$ cat config.mk
export PLATFORM = asap7
export DESIGN_NAME = barrel_coord_gen
export DESIGN_NICKNAME = d
export VERILOG_FILES = /design/src/rtl/barrel_coord_gen.sv
export SDC_FILE = /design/constraint.sdc
export NUM_CORES = 1
export LEC_CHECK = 0
export BUFFER_PORTS_ARGS = -buffer_cell BUFx2_ASAP7_75t_R
export CORE_MARGIN = 0.5
export CORE_UTILIZATION = 39
export CORNER = TC
export DETAILED_ROUTE_END_ITERATION = 7
export PLACE_DENSITY_LB_ADDON = 0.3
export SLEW_MARGIN = 20
export SYNTH_ARGS = -nofsm -noshare
export SYNTH_HDL_FRONTEND = slang
export SYNTH_SLANG_ARGS = --single-unit
$ cat constraint.sdc
# times in ps, capacitances in fF
create_clock -name clk -period 490 [get_ports clk]
set_clock_uncertainty 10 [all_clocks]
set_input_delay 24.5 -clock clk [delete_from_list [all_inputs] [get_ports clk]]
set_output_delay 24.5 -clock clk [all_outputs]
set_load 3 [all_outputs]
$ cat src/rtl/barrel_coord_gen.sv
// Raster-scan source-coordinate generator for barrel projection.
// Walks the output frame row-major and bends the source row parabolically in column.
package barrel_coord_gen_pkg;
    typedef struct packed {
        logic valid;
        logic sof;
        logic eol;
    } sideband_t;
endpackage

module barrel_coord_gen
    import barrel_coord_gen_pkg::*;
#(
    parameter int unsigned OUT_WIDTH   = 1080,
    parameter int unsigned OUT_HEIGHT  = 960,
    parameter int unsigned CENTER_X    = 540,
    parameter int unsigned CURVE_SHIFT = 13,
    parameter int unsigned MAX_CURVE   = 48,
    parameter int unsigned PIPE_LAT    = 2
) (
    input  logic        clk,
    input  logic        reset,
    input  logic        Enable,
    input  logic        Math_Ready,
    input  logic        AXIS_Out_Ready,
    output logic [11:0] Math_X,
    output logic [11:0] Math_Y,
    output logic        Out_Valid,
    output logic        Out_SOF,
    output logic        Out_EOL,
    output logic        Frame_Done
);
    localparam int unsigned COORD_W = 12;
    localparam int unsigned DX_MAX  = (CENTER_X > OUT_WIDTH - CENTER_X) ? CENTER_X : OUT_WIDTH - CENTER_X;
    localparam int unsigned DX_W    = $clog2(DX_MAX + 1);
    localparam int unsigned DX2_W   = 2 * DX_W + 1;
    localparam int unsigned COL_W   = $clog2(OUT_WIDTH);
    localparam int unsigned ROW_W   = $clog2(OUT_HEIGHT);
    localparam int unsigned CX2     = CENTER_X * CENTER_X;

    typedef enum logic [1:0] {IDLE, WAIT_FILL, RUN} state_t;

    state_t             state;
    logic [COL_W-1:0]   col;
    logic [ROW_W-1:0]   row;
    logic [DX_W-1:0]    dx;
    logic [DX2_W-1:0]   dx2;
    sideband_t          sb_pipe [PIPE_LAT];
    sideband_t          sb_push;
    logic               issue;
    logic               last_col;
    logic               last_pix;
    logic [DX2_W-1:0]   dx_ext;
    logic [DX2_W-1:0]   curve_raw;
    logic [COORD_W-1:0] curve;

    assign issue     = (state == RUN) && Math_Ready && AXIS_Out_Ready;
    assign last_col  = (col == COL_W'(OUT_WIDTH - 1));
    assign last_pix  = last_col && (row == ROW_W'(OUT_HEIGHT - 1));
    assign dx_ext    = DX2_W'(dx);
    assign curve_raw = dx2 >> CURVE_SHIFT;
    assign curve     = (curve_raw > DX2_W'(MAX_CURVE)) ? COORD_W'(MAX_CURVE) : COORD_W'(curve_raw);
    assign Math_X    = COORD_W'(col);
    assign Math_Y    = COORD_W'(row) + curve;

    // Frame walk; dx2 tracks (col-CENTER_X)^2 by first differences.
    always_ff @(posedge clk or negedge reset) begin
        if (!reset) begin
            state      <= IDLE;
            col        <= '0;
            row        <= '0;
            dx         <= DX_W'(CENTER_X);
            dx2        <= DX2_W'(CX2);
            Frame_Done <= 1'b0;
        end else begin
            Frame_Done <= issue && last_pix;
            case (state)
                IDLE:      if (Enable) state <= WAIT_FILL;
                WAIT_FILL: if (Math_Ready) state <= RUN;
                RUN: begin
                    if (issue && last_pix) state <= Enable ? WAIT_FILL : IDLE;
                    else if (!Math_Ready)  state <= WAIT_FILL;
                end
                default:   state <= IDLE;
            endcase
            if (issue) begin
                if (last_col) begin
                    col <= '0;
                    dx  <= DX_W'(CENTER_X);
                    dx2 <= DX2_W'(CX2);
                    row <= last_pix ? '0 : row + ROW_W'(1);
                end else begin
                    col <= col + COL_W'(1);
                    if (col < COL_W'(CENTER_X)) begin
                        dx2 <= dx2 - ((dx_ext << 1) - DX2_W'(1));
                        dx  <= dx - DX_W'(1);
                    end else begin
                        dx2 <= dx2 + (dx_ext << 1) + DX2_W'(1);
                        dx  <= dx + DX_W'(1);
                    end
                end
            end
        end
    end

    always_comb begin
        sb_push = '0;
        if (issue) begin
            sb_push.valid = 1'b1;
            sb_push.sof   = (col == '0) && (row == '0);
            sb_push.eol   = last_col;
        end
    end

    // Sideband delay line, frozen together with the memory interface while downstream stalls.
    always_ff @(posedge clk or negedge reset) begin
        if (!reset) begin
            for (int unsigned i = 0; i < PIPE_LAT; i++) sb_pipe[i] <= '0;
        end else if (AXIS_Out_Ready) begin
            sb_pipe[0] <= sb_push;
            for (int unsigned i = 1; i < PIPE_LAT; i++) sb_pipe[i] <= sb_pipe[i-1];
        end
    end

    assign Out_Valid = sb_pipe[PIPE_LAT-1].valid;
    assign Out_SOF   = sb_pipe[PIPE_LAT-1].sof;
    assign Out_EOL   = sb_pipe[PIPE_LAT-1].eol;
endmodule
Yosys cells after proc, flatten, opt, wreduce, memory -nomap -nowiden
Index checks and enable logic that the tools add are counted.
Word-level totals
  flip-flop bits (word level): 61
  input port bits: 5
  output and inout bits: 28
  word-level logic and storage cells: 54
Operators by class
  $add $sub $neg: 9
  order comparisons: 2
  equal/unequal tests: 7
  muxes and demuxes: 14
  reduce and logical (&&, ||, !) cells: 10
Operators by type and width (number)
  $mux W21: 2
  $mux W10: 3
  $add A21 B1 Y21 const B: 1
  $add A21 B11 Y21: 1
  $sub A21 B21 Y21: 1
  $add A10 B1 Y10 const B: 2
  $sub A11 B1 Y12 const B: 1
  $add A10 B8 Y11: 1
  $add A11 B1 Y11 const B: 1
  $eq A11 B11 Y1 const B: 1
  $logic_not A11 Y1: 1
  $lt A11 B10 Y1 const B: 1
  $mux W11: 1
  $eq A10 B10 Y1 const B: 1
  $logic_not A10 Y1: 1
  $sub A10 B1 Y10 const B: 1
  $gt A8 B6 Y1 const B: 1
  $mux W2: 4
  $mux W8: 1
  $pmux W2 S3: 1
  $logic_and A1 B1 Y1: 5
  $ne A2 B2 Y1 const B: 2
  $mux W3: 1
  $ne A3 B2 Y1 const B: 1
  other kinds (6): 6

Longest topological paths before layout
  word-level depth: 6
  mapped depth: 15
  gate-level depth less buffers: 14

Worst setup path before layout
No wires, ideal clock.
  kind: flip-flop to flip-flop
  start: reg dx[0]
  end: reg dx2[19]
  library setup time: 19.6 ps
  data arrival time: 522.7 ps
  data required time: 460.4 ps
  setup slack: -62.2 ps
  cell stages (with the launch flop): 16
  path buffers: 1
  clock period less this slack: 552.2 ps
  path through: DFFASRHQNx1 > BUFx2 > INVx1 > FAx1 > INVx1 > FAx1 > MAJx2 > MAJx2 > OA21x2 > OA31x2 > OR3x1 > OR3x1 > OR2x2 > AO21x1 > NAND2x1 > OA211x2
Between the ends
  longest elaborated chain between the ends: 4
  elaborated cells between the ends (all ways): 6
  those cells by class: add/sub: 4; mux: 2
Ends and longest elaborated chain
  start: declaration: line 46  | logic [DX_W-1:0] dx;
  start signal: assignment: line 72  | dx <= DX_W'(CENTER_X);
  start signal: assignment: line 89  | dx <= DX_W'(CENTER_X);
  start signal: assignment: line 96  | dx <= dx - DX_W'(1);
  $add A21 B11 Y21 or $sub A11 B1 Y12 (tied branches): line 98, 95
  $add A21 B1 Y21 or $sub A21 B21 Y21 (tied branches): line 98, 95
  $mux W21 *: line 94  | if (col < COL_W'(CENTER_X)) begin
  $mux W21 *: line 87  | if (last_col) begin
  end signal: assignment: line 90  | dx2 <= DX2_W'(CX2);
  end signal: assignment: line 95  | dx2 <= dx2 - ((dx_ext << 1) - DX2_W'(1));
  end signal: assignment: line 98  | dx2 <= dx2 + (dx_ext << 1) + DX2_W'(1);
  end: declaration: line 47  | logic [DX2_W-1:0] dx2;
Every way passes the cells marked *; elsewhere a longest branch is shown, timed or not.
A chain may end at the register's enable or synchronous reset.

Worst setup path after layout
  start: reg dx2[20]
  end: out Math_Y[9]
Between the ends
  longest elaborated chain between the ends: 3
Ends and longest elaborated chain
  start signal: assignment: line 73  | dx2 <= DX2_W'(CX2);
  start signal: assignment: line 90
  start signal: assignment: line 95
  $gt A8 B6 Y1: line 62  | assign curve = (curve_raw > DX2_W'(MAX_CURVE)) ? COORD_W'(MAX_CURVE) : COORD_W'(curve_raw);
  $mux W8 *: line 62
  $add A10 B8 Y11 *: line 64  | assign Math_Y = COORD_W'(row) + curve;
  end: declaration: line 27  | output logic [11:0] Math_Y,
Marks and branches as above.

==> key figures <==
Global routing
  • First-pass GRT wire length: 2910 µm
  • Via count of the first global-routing pass: 5997
  • Gr ovfl total: 0
  • Largest net degree at the start of global routing: 40
  • Total track usage: 9.03%

Floorplanning
  • Die Y-Extent: 15.7 µm
  • Die Area: 248 µm²
  • # rows: 54
  • Core footprint: 214 µm²
  • Io pins: 33
  • Die X: ~16 µm
  • Initial Utilization: 39.6%

Job
  • Max_cap viols: 0

Logic synthesis
  • Mapped cell area: 84.8 µm²
  • Syn. warnings: 1
  • Mapped Cells: 674
  • Main synth FF type: DFFASRHQNx1
  • Leading area contributor after synthesis: DFFASRHQNx1
  • Top cells by count, synth: INVx1, DFFASRHQNx1, AO21x1
  • Avg Inst Size Synth: between 0.1 and 0.15 µm²
  • Async SR Flop Fraction: 100%
  • Synth area leaders: DFFASRHQNx1, XNOR2x2, AO21x1, OR3x1, BUFx2
  • Most frequent cell after synthesis: INVx1
  • Sequential cell area fraction in the yosys report: 27.3%
  • Synth unique cells: 40
  • Post-synth top area share: between 20% and 30%
  • #FFs+latches synth: about 60

Finish
  • Proportion of layout cells with a drive suffix above 1: 38.2%
  • Inserted Diodes: 0
  • Area grow syn2layout: 13.6%
  • Fin nets: 795
  • Post-route cell area: just under 100 µm²

STA
  • Hold slack: -3.45 ps
  • Worst setup slack after layout: -46.1 ps
  • Final Hold Fails: 3
  • Final setup fails: 5
  • Max-slew violations: 0
  • Worst slew margin: about a third
  • Min cycle time layout: 536 ps
  • Tcrit/Tclk final: 109%
  • Worst-Margin Slew: roughly 220 ps
  • RSZ-0062 raised after global routing: yes
  • F_max: 1870 MHz

CTS
  • CTS tree: done
  • Clk buf depth: 2
  • Worst-Skew Late Latency: between 60 and 70 ps
  • Clk sink count: 61
  • Root Driver: BUFx4
  • Clk slew on worst S/H paths: between 20 and 30 ps
  • H-tree levels: 3
  • CTS buffer count: 9

Setup path
  • CP Data Arrival Time: 502 ps
  • Worst Setup Start Kind: register
  • Reg-to-reg slack, setup: around 6.4 ps
  • Critical Path Start: dx2[20]
  • RR Startpoint: dx2[0]
  • Setup Crit Path Kind: register to output pin
  • Required time of the critical path: about 460 ps
  • Critical-path maximum fanout: 2
  • Crit. End Element: output pin

Power
  • Leak: 73.0 nW
  • Tot Pwr: 1.26 mW
  • Pwr Density: roughly 13000 nW/µm²
  • VDD IR-drop max: 0.00346 V

Detailed routing
  • Initial DRC Count: ~180
  • DR vias: ~6500
  • DRT Pass-1 Iters: 4
  • Final ANT Viol Nets: 0
  • Routed wire per std cell: 2.00 µm
  • Post-DR vias/cell: 7.25
  • DRC: 0
  • Drt total wl: 1790 µm

Outcome
  • Failing checks: negative hold slack, negative setup slack
  • Outcome: finished, violations left

Place
  • Cell Area, Placed: ~93 µm²
  • GP Congestion: roughly 0.55
  • Post-DP HPWL: 1300 µm
  • Port Buffers: 30

Min path
  • Worst Hold Class: input pin to async pin
[routing by layer]
layer  GRT usage, %  vias to the layer above  wire length (µm)
M3             19.8                      302               959
M4             1.63                       46               104
M1                -                     2469                 -
M5             1.87                        0                37
M7                0                        -                 0
M6                0                        0                 0
M2             20.3                     3673               687
[through the flow]
step | setup WS (ps) | util (%) | std cells | TNS [ps] | hold slack (ps)
4_1_cts | -55.0 | 44.8 | 890 | -195 | 0.192
3_5_place_dp | 0.376 | 43.3 | 861 | 0 | 40.8
3_3_place_gp | 7.70 | 43.3 | 861 | 0 | 39.3
5_1_grt | -65.2 | 45.0 | 895 | -242 | 1.51
6_report | -46.1 | 45.0 | 895 | -150 | -3.45
2_1_floorplan | -33.4 | - | 735 | -51.7 | -12.2
[state kept, by name, indices dropped and copies added (netlist names)]
signal	count
dx2	21
col	11
dx	10
row	10
sb_pipe	3
state	2
Frame_Done	1
Out_EOL	1
Out_SOF	1
Out_Valid	1
[layout by cell type (no fill, tap or decap), drive strengths merged]
master | netlist | final
AOI211 | 4 | 4
AND3 | 28 | 28
OA31 | 1 | 1
TIELO | 1 | 2
NOR2 | 19 | 19
BUF | 52 | 98
AND5 | 5 | 5
FA | 8 | 8
OAI22 | 3 | 3
OR3 | 46 | 46
NAND2 | 34 | 34
AO221 | 5 | 5
AO31 | 1 | 1
INV | 70 | 76
OA21 | 29 | 29
AO21 | 52 | 52
DFFASRHQN | 61 | 61
NOR3 | 5 | 5
OAI21 | 22 | 22
OR4 | 15 | 15
OA222 | 1 | 1
TIEHI | 1 | 61
XOR2 | 19 | 19
AND4 | 21 | 21
MAJ | 16 | 16
AO22 | 6 | 6
AOI221 | 1 | 1
OA211 | 16 | 16
XNOR2 | 51 | 51
AOI22 | 5 | 5
AOI21 | 6 | 6
AND2 | 34 | 34
OR2 | 20 | 20
OA22 | 2 | 2
OR5 | 8 | 8
AO32 | 6 | 6
[cells by family (layout without fill, tap and decap cells)]
kind of cell | Yosys count | count (layout) | share of synthesized area, %
AO/OA/AOI/OAI | 160 | 160 | 21.1
XOR/XNOR | 70 | 70 | 13.2
adder cells (fa/ha/maj) | 24 | 24 | 4.40
buffers and inverters | 122 | 174 | 8.22
flip-flops | 61 | 61 | 27.3
other | 2 | 63 | 0.103
AND/OR/NAND/NOR | 235 | 235 | 25.7
[power breakdown]
group          switching, mW  internal (mW)  total [mW]
combinational          0.419          0.483       0.902
clock                 0.0680         0.0480       0.116
sequential            0.0591          0.184       0.243
total                  0.546          0.715        1.26
[critical path, stage by stage (launching register included)]
cell and delay [ps]:
DFFASRHQNx1 62, AND2x2 25, OAI21x1 15, OR3x1 33, INVx2 13, FAx1 25
FAx1 30, INVx1 19, MAJx2 32, MAJx2 31, FAx1 29, INVx1 15
OR3x1 32, OR2x2 28, XNOR2x2 30, BUFx6f 17
[path summary, 6_finish.rpt]
check	end	cells past startpoint
setup / recovery	Math_Y[9]	15
hold / removal	dx2[0]	2
setup reg to reg	dx2[19]	14
hold reg to reg	dx2[1]	1
max in group asynchronous	row[2]	3
min in group clk	state[0]	4
[final cells by class]
type / instances / area (µm²)
fill: 1096 / 118
multi-input combinational: 489 / 55.0
tie: 63 / 2.76
timing repair buffer: 88 / 7.55
clock inverter: 6 / 0.554
sequential: 61 / 23.1
inverter: 70 / 3.16
tap: 108 / 3.15
clock buffer: 10 / 1.12
[timing repair]
| item | CTS | global route |
|---|---|---|
| pin swaps | 10 | 11 |
| hold buffers | 8 | 1 |
| setup endpoints to repair | 7 | 8 |
| setup buffers | 5 | 4 |
| resized for setup | 12 | 0 |
| gates cloned | 0 | 0 |
| endpoints found under the hold margin | 35 | 1 |
Power figures use the tool's default switching activity.
